===== src/rtl/pattern_pkg.sv =====
// Shared definitions for the pattern recorder/replayer controller.
package pattern_pkg;

  // Controller state encoding, also exported on the state port.
  typedef enum logic [1:0] {
    IDLE   = 2'd0,
    RECORD = 2'd1,
    ARM    = 2'd2,
    PLAY   = 2'd3
  } state_e;

  // Default depth of the external pattern memory, in entries.
  localparam int unsigned MAX_LEN_DEFAULT = 255;

endpackage : pattern_pkg


===== src/rtl/pattern_ctrl.sv =====
// Pattern controller: records a byte stream into an external memory and
// hands the recorded length to an external replayer for looped playback.
module pattern_ctrl
  import pattern_pkg::*;
#(
  parameter int unsigned MAX_LEN = MAX_LEN_DEFAULT
) (
  input  logic       clk,
  input  logic       rst_n,
  input  logic       btn_record,
  input  logic       btn_play,
  input  logic       btn_stop,
  input  logic       wr_valid,
  input  logic [7:0] wr_data,
  output logic       wr_ready,
  output logic       mem_we,
  output logic       mem_re,
  output logic [7:0] mem_addr,
  output logic [7:0] mem_wdata,
  output logic       rep_start,
  output logic       rep_enable,
  output logic [7:0] rep_limit,
  input  logic       rep_read,
  input  logic [7:0] rep_addr,
  output logic [1:0] state,
  output logic [7:0] count,
  output logic       full
);

  localparam logic [7:0] MaxCnt = 8'(MAX_LEN);

  state_e     state_q, state_d;
  logic [7:0] count_q, count_d;
  logic       xfer;

  // Record-stream handshake; count doubles as the write pointer.
  always_comb begin
    wr_ready = (state_q == RECORD) && (count_q < MaxCnt);
    xfer     = wr_valid && wr_ready;
  end

  // Next state and next count; stop beats record beats play.
  always_comb begin
    state_d = state_q;
    count_d = count_q;
    if (btn_stop) begin
      state_d = IDLE;
    end else if (btn_record) begin
      state_d = RECORD;
      count_d = '0;
    end else begin
      if (xfer) begin
        count_d = count_q + 8'd1;
      end
      unique case (state_q)
        // Play is judged on the count including a same-cycle write, so
        // the length handed to the replayer already contains that entry.
        IDLE, RECORD: if (btn_play && (count_d != '0)) state_d = ARM;
        ARM:          state_d = PLAY;
        default:      ;
      endcase
    end
  end

  // State and count registers.
  always_ff @(posedge clk or negedge rst_n) begin
    if (!rst_n) begin
      state_q <= IDLE;
      count_q <= '0;
    end else begin
      state_q <= state_d;
      count_q <= count_d;
    end
  end

  // Memory port muxing and replayer handoff.
  always_comb begin
    mem_we     = xfer;
    mem_re     = 1'b0;
    mem_addr   = '0;
    mem_wdata  = xfer ? wr_data : '0;
    rep_start  = (state_q == ARM);
    rep_enable = (state_q == PLAY);
    unique case (state_q)
      RECORD: mem_addr = count_q;
      PLAY: begin
        mem_addr = rep_addr;
        mem_re   = rep_read;
      end
      default: ;
    endcase
  end

  // Status outputs.
  always_comb begin
    state     = state_q;
    count     = count_q;
    rep_limit = count_q;
    full      = (count_q == MaxCnt);
  end

endmodule : pattern_ctrl


===== config.mk =====
export PLATFORM = ihp-sg13g2
export DESIGN_NAME = pattern_ctrl
export DESIGN_NICKNAME = d
export VERILOG_FILES = /design/src/rtl/pattern_pkg.sv /design/src/rtl/pattern_ctrl.sv
export SDC_FILE = /design/constraint.sdc
export NUM_CORES = 1
export LEC_CHECK = 0
export ABC_AREA = 1
export BUFFER_PORTS_ARGS = -buffer_cell sg13g2_buf_1
export CAP_MARGIN = 20
export CORE_AREA = 30 30 93 96
export DETAILED_ROUTE_END_ITERATION = 16
export DIE_AREA = 0 0 123 126
export HOLD_SLACK_MARGIN = 0.06
export PLACE_DENSITY = 0.7
export SLEW_MARGIN = 10
export SYNTH_ARGS = -nofsm -noshare
export SYNTH_HDL_FRONTEND = slang
export SYNTH_SLANG_ARGS = --single-unit

===== constraint.sdc =====
create_clock -name clk -period 1.7 [get_ports clk]
set_input_delay 0.34 -clock clk [delete_from_list [all_inputs] [get_ports clk]]
set_output_delay 0.34 -clock clk [all_outputs]
set_load 0.005 [all_outputs]

==> results of run 1 <==
==> cell families after synthesis <==
family	synth area share (%)
and+or+nand+nor	38.6
buffers and inverters	12.2
AOI/OAI and AO/OA	12.6
DFF	34.6
xor gates and xnor gates	2.05
==> critical path, cell delays in order, from the launching register on <==
cell and delay [ns]:
dfrbpq_1 0.27, nand2_1 0.09, nor2_1 0.12, a21oi_2 0.11, nand2_2 0.05, buf_1 0.15, nor2b_1 0.06, buf_1 0.09
==> state kept, by name, summed over array words and instances, names as in the netlist <==
signal,count
state,2
count,8
==> power breakdown <==
part           internal, mW  total (mW)  switching (mW)
combinational        0.0311      0.0761          0.0449
sequential            0.324       0.329         0.00529
clock                0.0351      0.0822          0.0470
total                 0.390       0.487          0.0972
==> cells in the mapped netlist (2+ instances only) <==
library cell  count
inv_1            17
dfrbpq_1         10
buf_1             8
nor2_1            7
xnor2_1           2
nand2_1          34
o21ai_1          15
nand3_1           2
nor3_1            2
nand4_1           4
inv_4             2
nor2b_1          10
a21oi_1           3
nand2_2           3
==> per-layer routing <==
layer   global-route usage (%)  share of wire, %  vias to the layer above  wire length [µm]
Metal1                       -                 -                      511                 -
Metal2                    11.5                53                      437              2650
Metal3                    6.57                44                       17              2190
Metal4                       0               2.4                        0               121
Metal5                       0                 0                        -                 0
==> final cells by class <==
type                    instances  share of cell area [%]
flip-flops and latches         10                    26.3
multi-input cells              87                    40.4
clock buffers                   3                    1.46
repair buffers                 66                    25.7
inverters                      19                    6.13
==> final timing paths <==
kind	start	to	slack [ns]	cells past startpoint
worst max-delay path	count[7]	mem_wdata[6]	0.26	7
worst min-delay path	count[2]	count[2]	0.35	2
worst max register to register	count[0]	state[0]	0.30	10
worst min register to register	count[2]	count[2]	0.35	2
max in group asynchronous	rst_n	count[0]	1.00	2
min in group asynchronous	rst_n	count[7]	0.48	1
==> results_tabular.tex, run 1 <==
\begin{tabular}{lr}
\hline
Metric & Value \\
\hline
\multicolumn{2}{l}{\textbf{GRT}} \\
\quad Wire length of the first global-routing pass & 7.27 mm \\
\quad Vias in the first global route & 976 \\
\quad Largest net degree at the start of global routing & 9 \\
\quad Initial antenna violation count & 0 \\
\quad Total gr overflow & 0 \\
\quad Global router's overall resource usage & 4.36\% \\
\multicolumn{2}{l}{\textbf{Synth}} \\
\quad Leading area contributor after synthesis & dfrbpq\_1 \\
\quad Cells after synthesis & 124 \\
\quad Post-Syn Area & 1420 µm² \\
\quad Most used DFF post-synth & dfrbpq\_1 \\
\quad Post-synthesis cell type count & 19 \\
\quad Area contributors post-synth & dfrbpq\_1 35\%, nand2\_1 17\%, o21ai\_1 9.6\% \\
\quad Proportion of netlist area held by the largest area contributor & 34.6\% \\
\quad Post-Syn Nets & 147 \\
\quad FF+latch count, synth & 10 \\
\quad Post-Syn Area per Cell & 11.4 µm² \\
\quad Portion of the post-synthesis area used by sequential elements & 34.6\% \\
\quad Number of warning messages in the yosys log & 1 \\
\multicolumn{2}{l}{\textbf{Power and ir drop}} \\
\quad Static leakage & 136 nW \\
\quad Largest vdd supply drop & 3.10 mV \\
\quad Total power after layout & 0.487 mW \\
\quad Pwr Density & 261 nW/µm² \\
\multicolumn{2}{l}{\textbf{Clock tree}} \\
\quad CTS tree & done \\
\quad Clock Root Buffer & buf\_2 \\
\quad Post-CTS clock slew at the launch and capture registers of the worst setup and hold paths & 0.06 ns \\
\quad Setup Fix Bufs, Post-CTS & 0 \\
\quad CTS-repair resized insts & 0 \\
\quad Maximum buffer depth of the clock tree & 2 \\
\quad Later-pin clock latency in the skew report & 0.16 ns \\
\quad Maximum level of the CTS H-tree & 1 \\
\quad Total clock buffers created by CTS & 3 \\
\quad Quantity of hold-fixing buffers added after cts & 0 \\
\quad Clk sink count & 10 \\
\multicolumn{2}{l}{\textbf{Die}} \\
\quad Chip width & 123 µm \\
\quad Cell Rows & 17 \\
\quad Area of the core & 4010 µm² \\
\quad Initial core utilization & 35.3\% \\
\quad Tapcell Cnt & 0 \\
\quad DIE HEIGHT & 126 µm \\
\quad Die ar. & 15500 µm² \\
\quad Number of ports placed on the die boundary & 63 \\
\multicolumn{2}{l}{\textbf{Timing}} \\
\quad Pins over their fanout limit & 0 \\
\quad Clock skew & 0.00352 ns \\
\quad Total negative setup slack & 0 ns \\
\quad Worst hold slack & 0.350 ns \\
\quad Highest achievable clock rate & 695 MHz \\
\quad Final Slew Violations & 0 \\
\quad Final Worst Setup Slack & 0.261 ns \\
\quad Slew at the pin with the worst max-slew slack & 0.245 ns \\
\quad Time the final worst path needs with I/O delays and setup & 1.44 ns \\
\quad Number of hold-slack violations in the final timing report & 0 \\
\quad Rel. slew slack & 90.2\% \\
\quad Final worst path period share & 84.6\% \\
\quad Number of setup violations in the final report & 0 \\
\quad Unrepaired setup endpoints after global routing & false \\
\multicolumn{2}{l}{\textbf{Finish}} \\
\quad Final Core Density & 46.5\% \\
\quad Multi-input gate area in the final layout & 753 µm² \\
\quad Commonest cells after routing, fill and taps aside & 66 x buf\_1, 34 x nand2\_1, 17 x inv\_1, 15 x o21ai\_1 \\
\quad Final non-filler cell area & 1860 µm² \\
\quad Antenna Diode Count & 0 \\
\quad Synthesis-to-finish area growth & 31.7\% \\
\quad Register area & 490 µm² \\
\quad Layout cell share with drive strength beyond 1 & 5.95\% \\
\quad Filler cell count & 284 \\
\quad Final standard cell count with taps included and fillers excluded & 185 \\
\quad Most frequent standard cell in the layout excluding fill and tap cells & buf\_1 \\
\quad Total number of nets in the final design & 210 \\
\multicolumn{2}{l}{\textbf{Routing}} \\
\quad Routed wire per std cell & 26.8 µm \\
\quad Via count & 965 \\
\quad Initial DRT Pass Iterations & 4 \\
\quad Antenna-violating nets left & 0 \\
\quad Detailed router's first-iteration violation count & 86 \\
\quad Routed WL & 4.96 mm \\
\quad Final routed DRC violation total & 0 \\
\quad Drt via density & 5.22 \\
\multicolumn{2}{l}{\textbf{Setup path}} \\
\quad Critical path capture point type & output port \\
\quad Worst-path maximum fanout & 8 \\
\quad Type of origin of the critical path & flip-flop \\
\quad Worst endpoint required time & 1.36 ns \\
\quad Data arrival, critical path & 1.10 ns \\
\quad Type of the setup path with the least slack & reg -> out \\
\multicolumn{2}{l}{\textbf{Job}} \\
\quad Max-cap viol count & 0 \\
\multicolumn{2}{l}{\textbf{Placed design}} \\
\quad Post-place instance area & 1840 µm² \\
\quad Worst slack, placed & 0.326 ns \\
\quad GP Congestion & 0.618 \\
\quad Placed Cells & 182 \\
\quad Port bufs & 62 \\
\quad Detailed placer's ending HPWL & 4.39 mm \\
\multicolumn{2}{l}{\textbf{Min path}} \\
\quad Worst min-delay path category & reg -> reg \\
\multicolumn{2}{l}{\textbf{Run status}} \\
\quad Status & completed \\
\hline
\end{tabular}
Note: power is estimated with default switching activity, not from simulation.
==> run 2: changes to the inputs <==
--- a/config.mk
+++ b/config.mk
@@ -12,7 +12,7 @@
 export DETAILED_ROUTE_END_ITERATION = 16
 export DIE_AREA = 0 0 123 126
 export HOLD_SLACK_MARGIN = 0.06
-export PLACE_DENSITY = 0.7
+export PLACE_DENSITY = 0.73
 export SLEW_MARGIN = 10
 export SYNTH_ARGS = -nofsm -noshare
 export SYNTH_HDL_FRONTEND = slang
==> constraint.sdc (replaced) <==
create_clock -name clk -period 1.2 [get_ports clk]
set_input_delay 0.24 -clock clk [delete_from_list [all_inputs] [get_ports clk]]
set_output_delay 0.24 -clock clk [all_outputs]
set_load 0.005 [all_outputs]
==> run 2 against run 1 <==
The run now ends with setup timing unresolved; cell count grew 15%; hold slack got worse by 0.027 ns; global-route usage is 0.35 points higher; count of clock-buffer cells in the layout stayed put; die area unchanged; setup slack got worse by 0.34 ns; final area is 19% higher; sequential share of layout area shrank 3.8 points; clock power up 45%; clock skew is 0.0025 ns higher; critical endpoint is now mem_wdata[7]; largest cell class unchanged; highest routed layer unchanged.
==> results_tabular.tex, run 2 (same netlist as run 1, synthesis figures left out) <==
\begin{tabular}{lr}
\hline
Metric & Value \\
\hline
\multicolumn{2}{l}{\textbf{Run status}} \\
\quad Status & complete, but fails checks \\
\quad Violated checks & setup timing \\
\multicolumn{2}{l}{\textbf{Power and ir drop}} \\
\quad Static leakage & 124 nW (-9.0\%) \\
\quad Design internal power & 0.578 mW (+48\%) \\
\quad Switching power of the nets & 0.150 mW (+54\%) \\
\quad Pwr Density & 328 nW/µm² (+25\%) \\
\quad Share of power burned in combinational logic & 19.9\% (+4.3 points) \\
\quad Largest vdd supply drop & 4.58 mV (+48\%) \\
\quad Sw Share & 20.5\% (+0.59 points) \\
\quad Part of the total power dissipated in sequential elements & 63.7\% (-3.8 points) \\
\quad Fraction of power consumed by the clock network & 16.3\% (-0.6 points) \\
\multicolumn{2}{l}{\textbf{Setup path}} \\
\quad Cell with the biggest individual delay on the critical path & dfrbpq\_2 \\
\quad Largest stage delay on the critical path & 0.20 ns (-0.07 ns) \\
\quad Worst-path maximum fanout & 8 (unchanged) \\
\quad Worst endpoint required time & 0.96 ns (-0.40 ns) \\
\quad Type of origin of the critical path & flip-flop \\
\quad Largest delay contributor family on the critical path & buffers and inverters \\
\quad Count of buffer and inverter cells on the critical path & 5 (+3) \\
\quad Cell chain of the critical path & nand2\_2, nor2\_2, buf\_2, a21oi\_2, buf\_1, nand2\_2, buf\_8, buf\_8, nor2b\_1, buf\_2 \\
\quad Critical path capture point type & output port \\
\quad Data arrival, critical path & 1.04 ns (-0.06 ns) \\
\quad Type of the setup path with the least slack & reg -> out \\
\multicolumn{2}{l}{\textbf{Routing}} \\
\quad Antenna-violating nets left & 0 (unchanged) \\
\quad Final routed DRC violation total & 0 (unchanged) \\
\quad Initial DRT Pass Iterations & 4 (unchanged) \\
\quad Detailed router's first-iteration violation count & 62 (-28\%) \\
\quad Drt via density & 5.03 (-3.5\%) \\
\quad Routed WL & 5.36 mm (+8.0\%) \\
\quad Via count & 1072 (+11\%) \\
\quad Routed wire per std cell & 25.2 µm (-6.2\%) \\
\multicolumn{2}{l}{\textbf{Die}} \\
\quad Area of the core & 4010 µm² (unchanged) \\
\quad Die ar. & 15500 µm² (unchanged) \\
\quad Tapcell Cnt & 0 (unchanged) \\
\quad Initial core utilization & 35.3\% (unchanged) \\
\quad DIE HEIGHT & 126 µm (unchanged) \\
\quad Number of ports placed on the die boundary & 63 (unchanged) \\
\quad Chip width & 123 µm (unchanged) \\
\quad Cell Rows & 17 (unchanged) \\
\multicolumn{2}{l}{\textbf{Clock tree}} \\
\quad Maximum buffer depth of the clock tree & 2 (unchanged) \\
\quad Total clock buffers created by CTS & 3 (unchanged) \\
\quad Post-CTS clock slew at the launch and capture registers of the worst setup and hold paths & 0.06 ns (about the same) \\
\quad Clock Root Buffer & buf\_2 \\
\quad Quantity of hold-fixing buffers added after cts & 0 (unchanged) \\
\quad Later-pin clock latency in the skew report & 0.16 ns (about the same) \\
\quad Maximum level of the CTS H-tree & 1 (unchanged) \\
\quad CTS tree & done \\
\quad Clk sink count & 10 (unchanged) \\
\multicolumn{2}{l}{\textbf{Timing}} \\
\quad Pins over their fanout limit & 0 (unchanged) \\
\quad Number of setup violations in the final report & 8 (+8) \\
\quad Number of hold-slack violations in the final timing report & 0 (unchanged) \\
\quad Time the final worst path needs with I/O delays and setup & 1.28 ns \\
\quad Rel. slew slack & 93.1\% (+2.8 points) \\
\quad Total negative setup slack & -0.248 ns (-0.248 ns) \\
\quad Final worst path period share & 107\% \\
\quad Worst hold slack & 0.323 ns (-0.0269 ns) \\
\quad Unrepaired setup endpoints after global routing & true \\
\quad Final Worst Setup Slack & -0.0808 ns (-0.342 ns) \\
\quad Highest achievable clock rate & 781 MHz \\
\quad Final Slew Violations & 0 (unchanged) \\
\quad Clock skew & 0.00600 ns (+0.00248 ns) \\
\quad Slew at the pin with the worst max-slew slack & 0.174 ns (-0.0708 ns) \\
\multicolumn{2}{l}{\textbf{Finish}} \\
\quad Total number of nets in the final design & 238 (+13\%) \\
\quad Layout cell share with drive strength beyond 1 & 24.9\% (+19 points) \\
\quad Commonest cells after routing, fill and taps aside & 73 x buf\_1, 25 x nand2\_1, 21 x buf\_2, 16 x inv\_1, 15 x o21ai\_1 \\
\quad Filler cell count & 247 (-13\%) \\
\quad Register area & 499 µm² (+1.9\%) \\
\quad Antenna Diode Count & 0 (unchanged) \\
\quad Synthesis-to-finish area growth & 57.1\% \\
\quad Most frequent standard cell in the layout excluding fill and tap cells & buf\_1 \\
\quad Number of flip-flops in the largest register & 8 (unchanged) \\
\quad Multi-input gate area in the final layout & 816 µm² (+8.4\%) \\
\multicolumn{2}{l}{\textbf{GRT}} \\
\quad Initial antenna violation count & 0 (unchanged) \\
\quad Total gr overflow & 0 (unchanged) \\
\quad Vias in the first global route & 1112 (+14\%) \\
\quad Wire length of the first global-routing pass & 7.94 mm (+9.2\%) \\
\quad Global router's overall resource usage & 4.71\% (+0.35 points) \\
\quad Largest net degree at the start of global routing & 9 (unchanged) \\
\multicolumn{2}{l}{\textbf{Job}} \\
\quad Max-cap viol count & 0 (unchanged) \\
\multicolumn{2}{l}{\textbf{Min path}} \\
\quad Worst min-delay path category & in -> reg \\
\multicolumn{2}{l}{\textbf{Placed design}} \\
\quad GP Congestion & 0.598 (-3.2\%) \\
\quad Detailed placer's ending HPWL & 4.45 mm (+1.4\%) \\
\quad Port bufs & 62 (unchanged) \\
\hline
\end{tabular}
==> run 2: timing repair <==
| item | in CTS | in global routing |
|---|---|---|
| gates resized for setup | 13 | 29 |
| setup buffers | 8 | 5 |
| setup endpoints to repair | 15 | 20 |
| pin swaps | 5 | 9 |
==> run 2: final timing paths <==
check | slack (ns) | cells after the start | start | end
max | -0.08 | 10 | count[0] | mem_wdata[7]
min | 0.32 | 4 | btn_stop | count[5]
max reg2reg | -0.03 | 13 | count[0] | state[0]
min reg2reg | 0.33 | 2 | state[1] | state[1]
max in group asynchronous | 0.60 | 2 | rst_n | state[0]
min in group asynchronous | 0.36 | 1 | rst_n | state[1]
==> run 2: worst min-delay path, stage by stage <==
cell and delay, ns:
buf_1 0.06, nor2_1 0.07, nand2_2 0.04, o21ai_1 0.04
==> run 2: through the flow <==
stage | setup WS [ns] | instances | total power, mW | cell area [µm²] | utilization, %
2_1_floorplan | 0.0129 | 124 | 0.525 | 1420 | -
3_3_place_gp | 0.0169 | 199 | 0.589 | 1970 | 49.1
3_5_place_dp | 0.0159 | 199 | 0.590 | 1970 | 49.1
4_1_cts | -0.0119 | 210 | 0.716 | 2110 | 52.6
5_1_grt | -0.150 | 213 | 0.757 | 2220 | 55.4
6_report | -0.0808 | 213 | 0.728 | 2220 | 55.4
==> run 2: layout make-up <==
class,instances,area share (%)
multi-input combinational,87,36.7
inverter,19,5.22
clock buffer,3,1.22
timing repair buffer,94,34.4
sequential,10,22.4
==> run 2: power by group through the flow <==
stage	logic, mW	registers (mW)	clock network (mW)
after floorplan	0.0507	0.474	0
after CTS	0.132	0.463	0.121
after global routing	0.160	0.464	0.133
after detailed placement	0.119	0.471	0
after global placement	0.118	0.471	0
final	0.145	0.464	0.119
==> run 2: metal layers <==
| metal | up-vias | routed length [µm] | share of wire (%) | track usage (%) |
|---|---|---|---|---|
| Metal1 | 570 | - | - | - |
| Metal2 | 480 | 2610 | 49 | 11.3 |
| Metal3 | 22 | 2640 | 49 | 7.97 |
| Metal4 | 0 | 110 | 2.1 | 0 |
| Metal5 | - | 0 | 0 | 0 |
==> run 3: changes to the inputs <==
--- a/config.mk
+++ b/config.mk
@@ -8,9 +8,10 @@
 export ABC_AREA = 1
 export BUFFER_PORTS_ARGS = -buffer_cell sg13g2_buf_1
 export CAP_MARGIN = 20
-export CORE_AREA = 30 30 93 96
+export CORE_AREA = 20 20 83 86
+export CTS_BUF_LIST = sg13g2_buf_8
 export DETAILED_ROUTE_END_ITERATION = 16
-export DIE_AREA = 0 0 123 126
+export DIE_AREA = 0 0 103 106
 export HOLD_SLACK_MARGIN = 0.06
 export PLACE_DENSITY = 0.73
 export SLEW_MARGIN = 10
==> run 3 against run 2 <==
The flow still finishes with violations (setup timing); final area decreased by 4.2%; first-iteration DRC count up 65%; die area shrank 30%; fmax is 5.2% higher; clock power increased by 130%; core utilization up 1.0 points.
==> results_tabular.tex, run 3 (same netlist as run 1, synthesis figures left out) <==
\begin{tabular}{lr}
\hline
Metric & Value \\
\hline
\multicolumn{2}{l}{\textbf{Power and ir drop}} \\
\quad Largest vdd supply drop & 7.42 mV (+62\%) \\
\quad Pwr Density & 405 nW/µm² (+24\%) \\
\quad Static leakage & 112 nW (-9.4\%) \\
\multicolumn{2}{l}{\textbf{Die}} \\
\quad Tapcell Cnt & 0 (unchanged) \\
\quad Number of ports placed on the die boundary & 63 (unchanged) \\
\quad Die ar. & 10900 µm² (-30\%) \\
\quad DIE HEIGHT & 106 µm (-16\%) \\
\quad Chip width & 103 µm (-16\%) \\
\quad Initial core utilization & 37.5\% (+2.2 points) \\
\quad Cell Rows & 16 (-1) \\
\quad Area of the core & 3770 µm² (-5.9\%) \\
\multicolumn{2}{l}{\textbf{Finish}} \\
\quad Final non-filler cell area & 2130 µm² (-4.2\%) \\
\quad Filler cell count & 230 (-6.9\%) \\
\quad Commonest cells after routing, fill and taps aside & 85 x buf\_1, 29 x nand2\_1, 17 x inv\_1, 15 x o21ai\_1, 10 x nor2b\_1 \\
\quad Register area & 499 µm² (unchanged) \\
\quad Antenna Diode Count & 0 (unchanged) \\
\quad Number of flip-flops in the largest register & 8 (unchanged) \\
\quad Layout cell share with drive strength beyond 1 & 13.5\% (-11 points) \\
\quad Synthesis-to-finish area growth & 50.5\% \\
\quad Most frequent standard cell in the layout excluding fill and tap cells & buf\_1 \\
\quad Final standard cell count with taps included and fillers excluded & 208 (-2.3\%) \\
\quad Final Core Density & 56.4\% (+1.0 points) \\
\quad Multi-input gate area in the final layout & 789 µm² (-3.3\%) \\
\quad Total number of nets in the final design & 232 (-2.5\%) \\
\multicolumn{2}{l}{\textbf{Setup path}} \\
\quad Type of origin of the critical path & flip-flop \\
\quad Worst reg2reg setup slack & -0.02 ns (about the same) \\
\quad Cell chain of the critical path & inv\_4, nand2\_2, inv\_4, nand4\_1, buf\_2, xnor2\_1, nand2\_1, nor2\_1, nand3\_1, nand2\_2, nand3\_1, nand2\_1 \\
\quad Worst endpoint required time & 1.21 ns (+0.25 ns) \\
\quad Cell with the biggest individual delay on the critical path & dfrbpq\_2 \\
\quad Count of buffer and inverter cells on the critical path & 3 (-2) \\
\quad Largest stage delay on the critical path & 0.19 ns (about the same) \\
\quad Critical path capture point type & flip-flop \\
\quad Data arrival, critical path & 1.22 ns (+0.18 ns) \\
\quad Worst-path maximum fanout & 4 (-4) \\
\quad Type of the setup path with the least slack & reg -> reg \\
\quad Largest delay contributor family on the critical path & simple AND/OR/NAND/NOR gates \\
\multicolumn{2}{l}{\textbf{Clock tree}} \\
\quad CTS tree & done \\
\quad Quantity of hold-fixing buffers added after cts & 0 (unchanged) \\
\quad Clk sink count & 10 (unchanged) \\
\quad Later-pin clock latency in the skew report & 0.13 ns (-0.03 ns) \\
\quad Post-CTS clock slew at the launch and capture registers of the worst setup and hold paths & 0.02 ns (-0.04 ns) \\
\quad Total clock buffers created by CTS & 3 (unchanged) \\
\quad Maximum buffer depth of the clock tree & 2 (unchanged) \\
\quad Maximum level of the CTS H-tree & 1 (unchanged) \\
\quad Clock Root Buffer & buf\_8 \\
\multicolumn{2}{l}{\textbf{Timing}} \\
\quad Highest achievable clock rate & 821 MHz (+5.2\%) \\
\quad Time the final worst path needs with I/O delays and setup & 1.22 ns (-0.0631 ns) \\
\quad Rel. slew slack & 92.6\% (-0.51 points) \\
\quad Pins over their fanout limit & 0 (unchanged) \\
\quad Total negative setup slack & -0.0177 ns (+0.230 ns) \\
\quad Clock skew & 0.00272 ns (-0.00328 ns) \\
\quad Final Worst Setup Slack & -0.0177 ns (+0.0631 ns) \\
\quad Final Slew Violations & 0 (unchanged) \\
\quad Number of setup violations in the final report & 1 (-7) \\
\quad Slew at the pin with the worst max-slew slack & 0.187 ns (+0.0127 ns) \\
\quad Number of hold-slack violations in the final timing report & 0 (unchanged) \\
\quad Unrepaired setup endpoints after global routing & true \\
\quad Final worst path period share & 101\% (-5.3 points) \\
\multicolumn{2}{l}{\textbf{GRT}} \\
\quad Wire length of the first global-routing pass & 7.29 mm (-8.2\%) \\
\quad Global router's overall resource usage & 6.15\% (+1.4 points) \\
\quad Initial antenna violation count & 0 (unchanged) \\
\quad Largest net degree at the start of global routing & 9 (unchanged) \\
\quad Vias in the first global route & 1071 (-3.7\%) \\
\quad Total gr overflow & 0 (unchanged) \\
\multicolumn{2}{l}{\textbf{Job}} \\
\quad Max-cap viol count & 0 (unchanged) \\
\multicolumn{2}{l}{\textbf{Routing}} \\
\quad Final routed DRC violation total & 0 (unchanged) \\
\quad Antenna-violating nets left & 0 (unchanged) \\
\quad Drt via density & 4.97 (-1.2\%) \\
\quad Routed WL & 4.81 mm (-10\%) \\
\quad Via count & 1034 (-3.5\%) \\
\quad Detailed router's first-iteration violation count & 102 (+65\%) \\
\quad Initial DRT Pass Iterations & 4 (unchanged) \\
\quad Routed wire per std cell & 23.1 µm (-8.1\%) \\
\multicolumn{2}{l}{\textbf{Run status}} \\
\quad Violated checks & setup timing \\
\quad Status & complete, but fails checks \\
\multicolumn{2}{l}{\textbf{Placed design}} \\
\quad Post-place instance area & 1930 µm² (-2.0\%) \\
\quad GP Congestion & 0.628 (+4.9\%) \\
\quad Port bufs & 62 (unchanged) \\
\quad Worst slack, placed & -0.0196 ns (-0.0355 ns) \\
\quad Detailed placer's ending HPWL & 4.03 mm (-9.5\%) \\
\quad Placed Cells & 194 (-2.5\%) \\
\multicolumn{2}{l}{\textbf{Min path}} \\
\quad Worst min-delay path category & reg -> reg \\
\hline
\end{tabular}
## run 3: final timing paths
path                           from       end  cells after the start
max                        state[1]  state[0]                     12
min                        state[0]  state[0]                      2
max reg2reg                state[1]  state[0]                     12
min reg2reg                state[0]  state[0]                      2
max in group asynchronous     rst_n  count[6]                      2
min in group asynchronous     rst_n  count[3]                      1
## run 3: worst register-to-register path: cells and delay by family (launching register included)
family                    cells  stage delay [ns]
xor gates and xnor gates      1             0.10
buffers and inverters         3             0.20
DFF                           1             0.19
and+or+nand+nor               8             0.60
## run 3: layout make-up
type / count / area share (%)
multi-input cells: 87 / 37.1
repair buffers: 88 / 30.5
flip-flops and latches: 10 / 23.4
inverters: 19 / 5.45
clock buffers: 3 / 3.32
clock inverters: 1 / 0.256
## run 3: timing repair
item	in CTS	in global routing
resized for setup	3	12
setup endpoints to repair	10	13
pin swaps	1	7
setup buffers	0	10
## run 3: routing by layer
metal   global-route usage [%]  up-vias  wire length (µm)
Metal5                       0        -                 0
Metal4                       0        0               150
Metal3                    9.64       17              2240
Metal2                    15.9      460              2420
Metal1                       -      557                 -
## run 3: report_power, final
group          switching, mW  total [mW]  internal (mW)
Combinational         0.0683       0.120         0.0515
Sequential           0.00531       0.470          0.465
Clock                 0.0868       0.273          0.186
Total                  0.160       0.863          0.703
## run 3: per-stage QoR
stage / power (mW) / hold WS [ns]
final: 0.863 / 0.334
after floorplan: 0.525 / 0.301
after global placement: 0.582 / 0.309
after detailed placement: 0.585 / 0.324
after CTS: 0.862 / 0.331
after global routing: 0.897 / 0.362
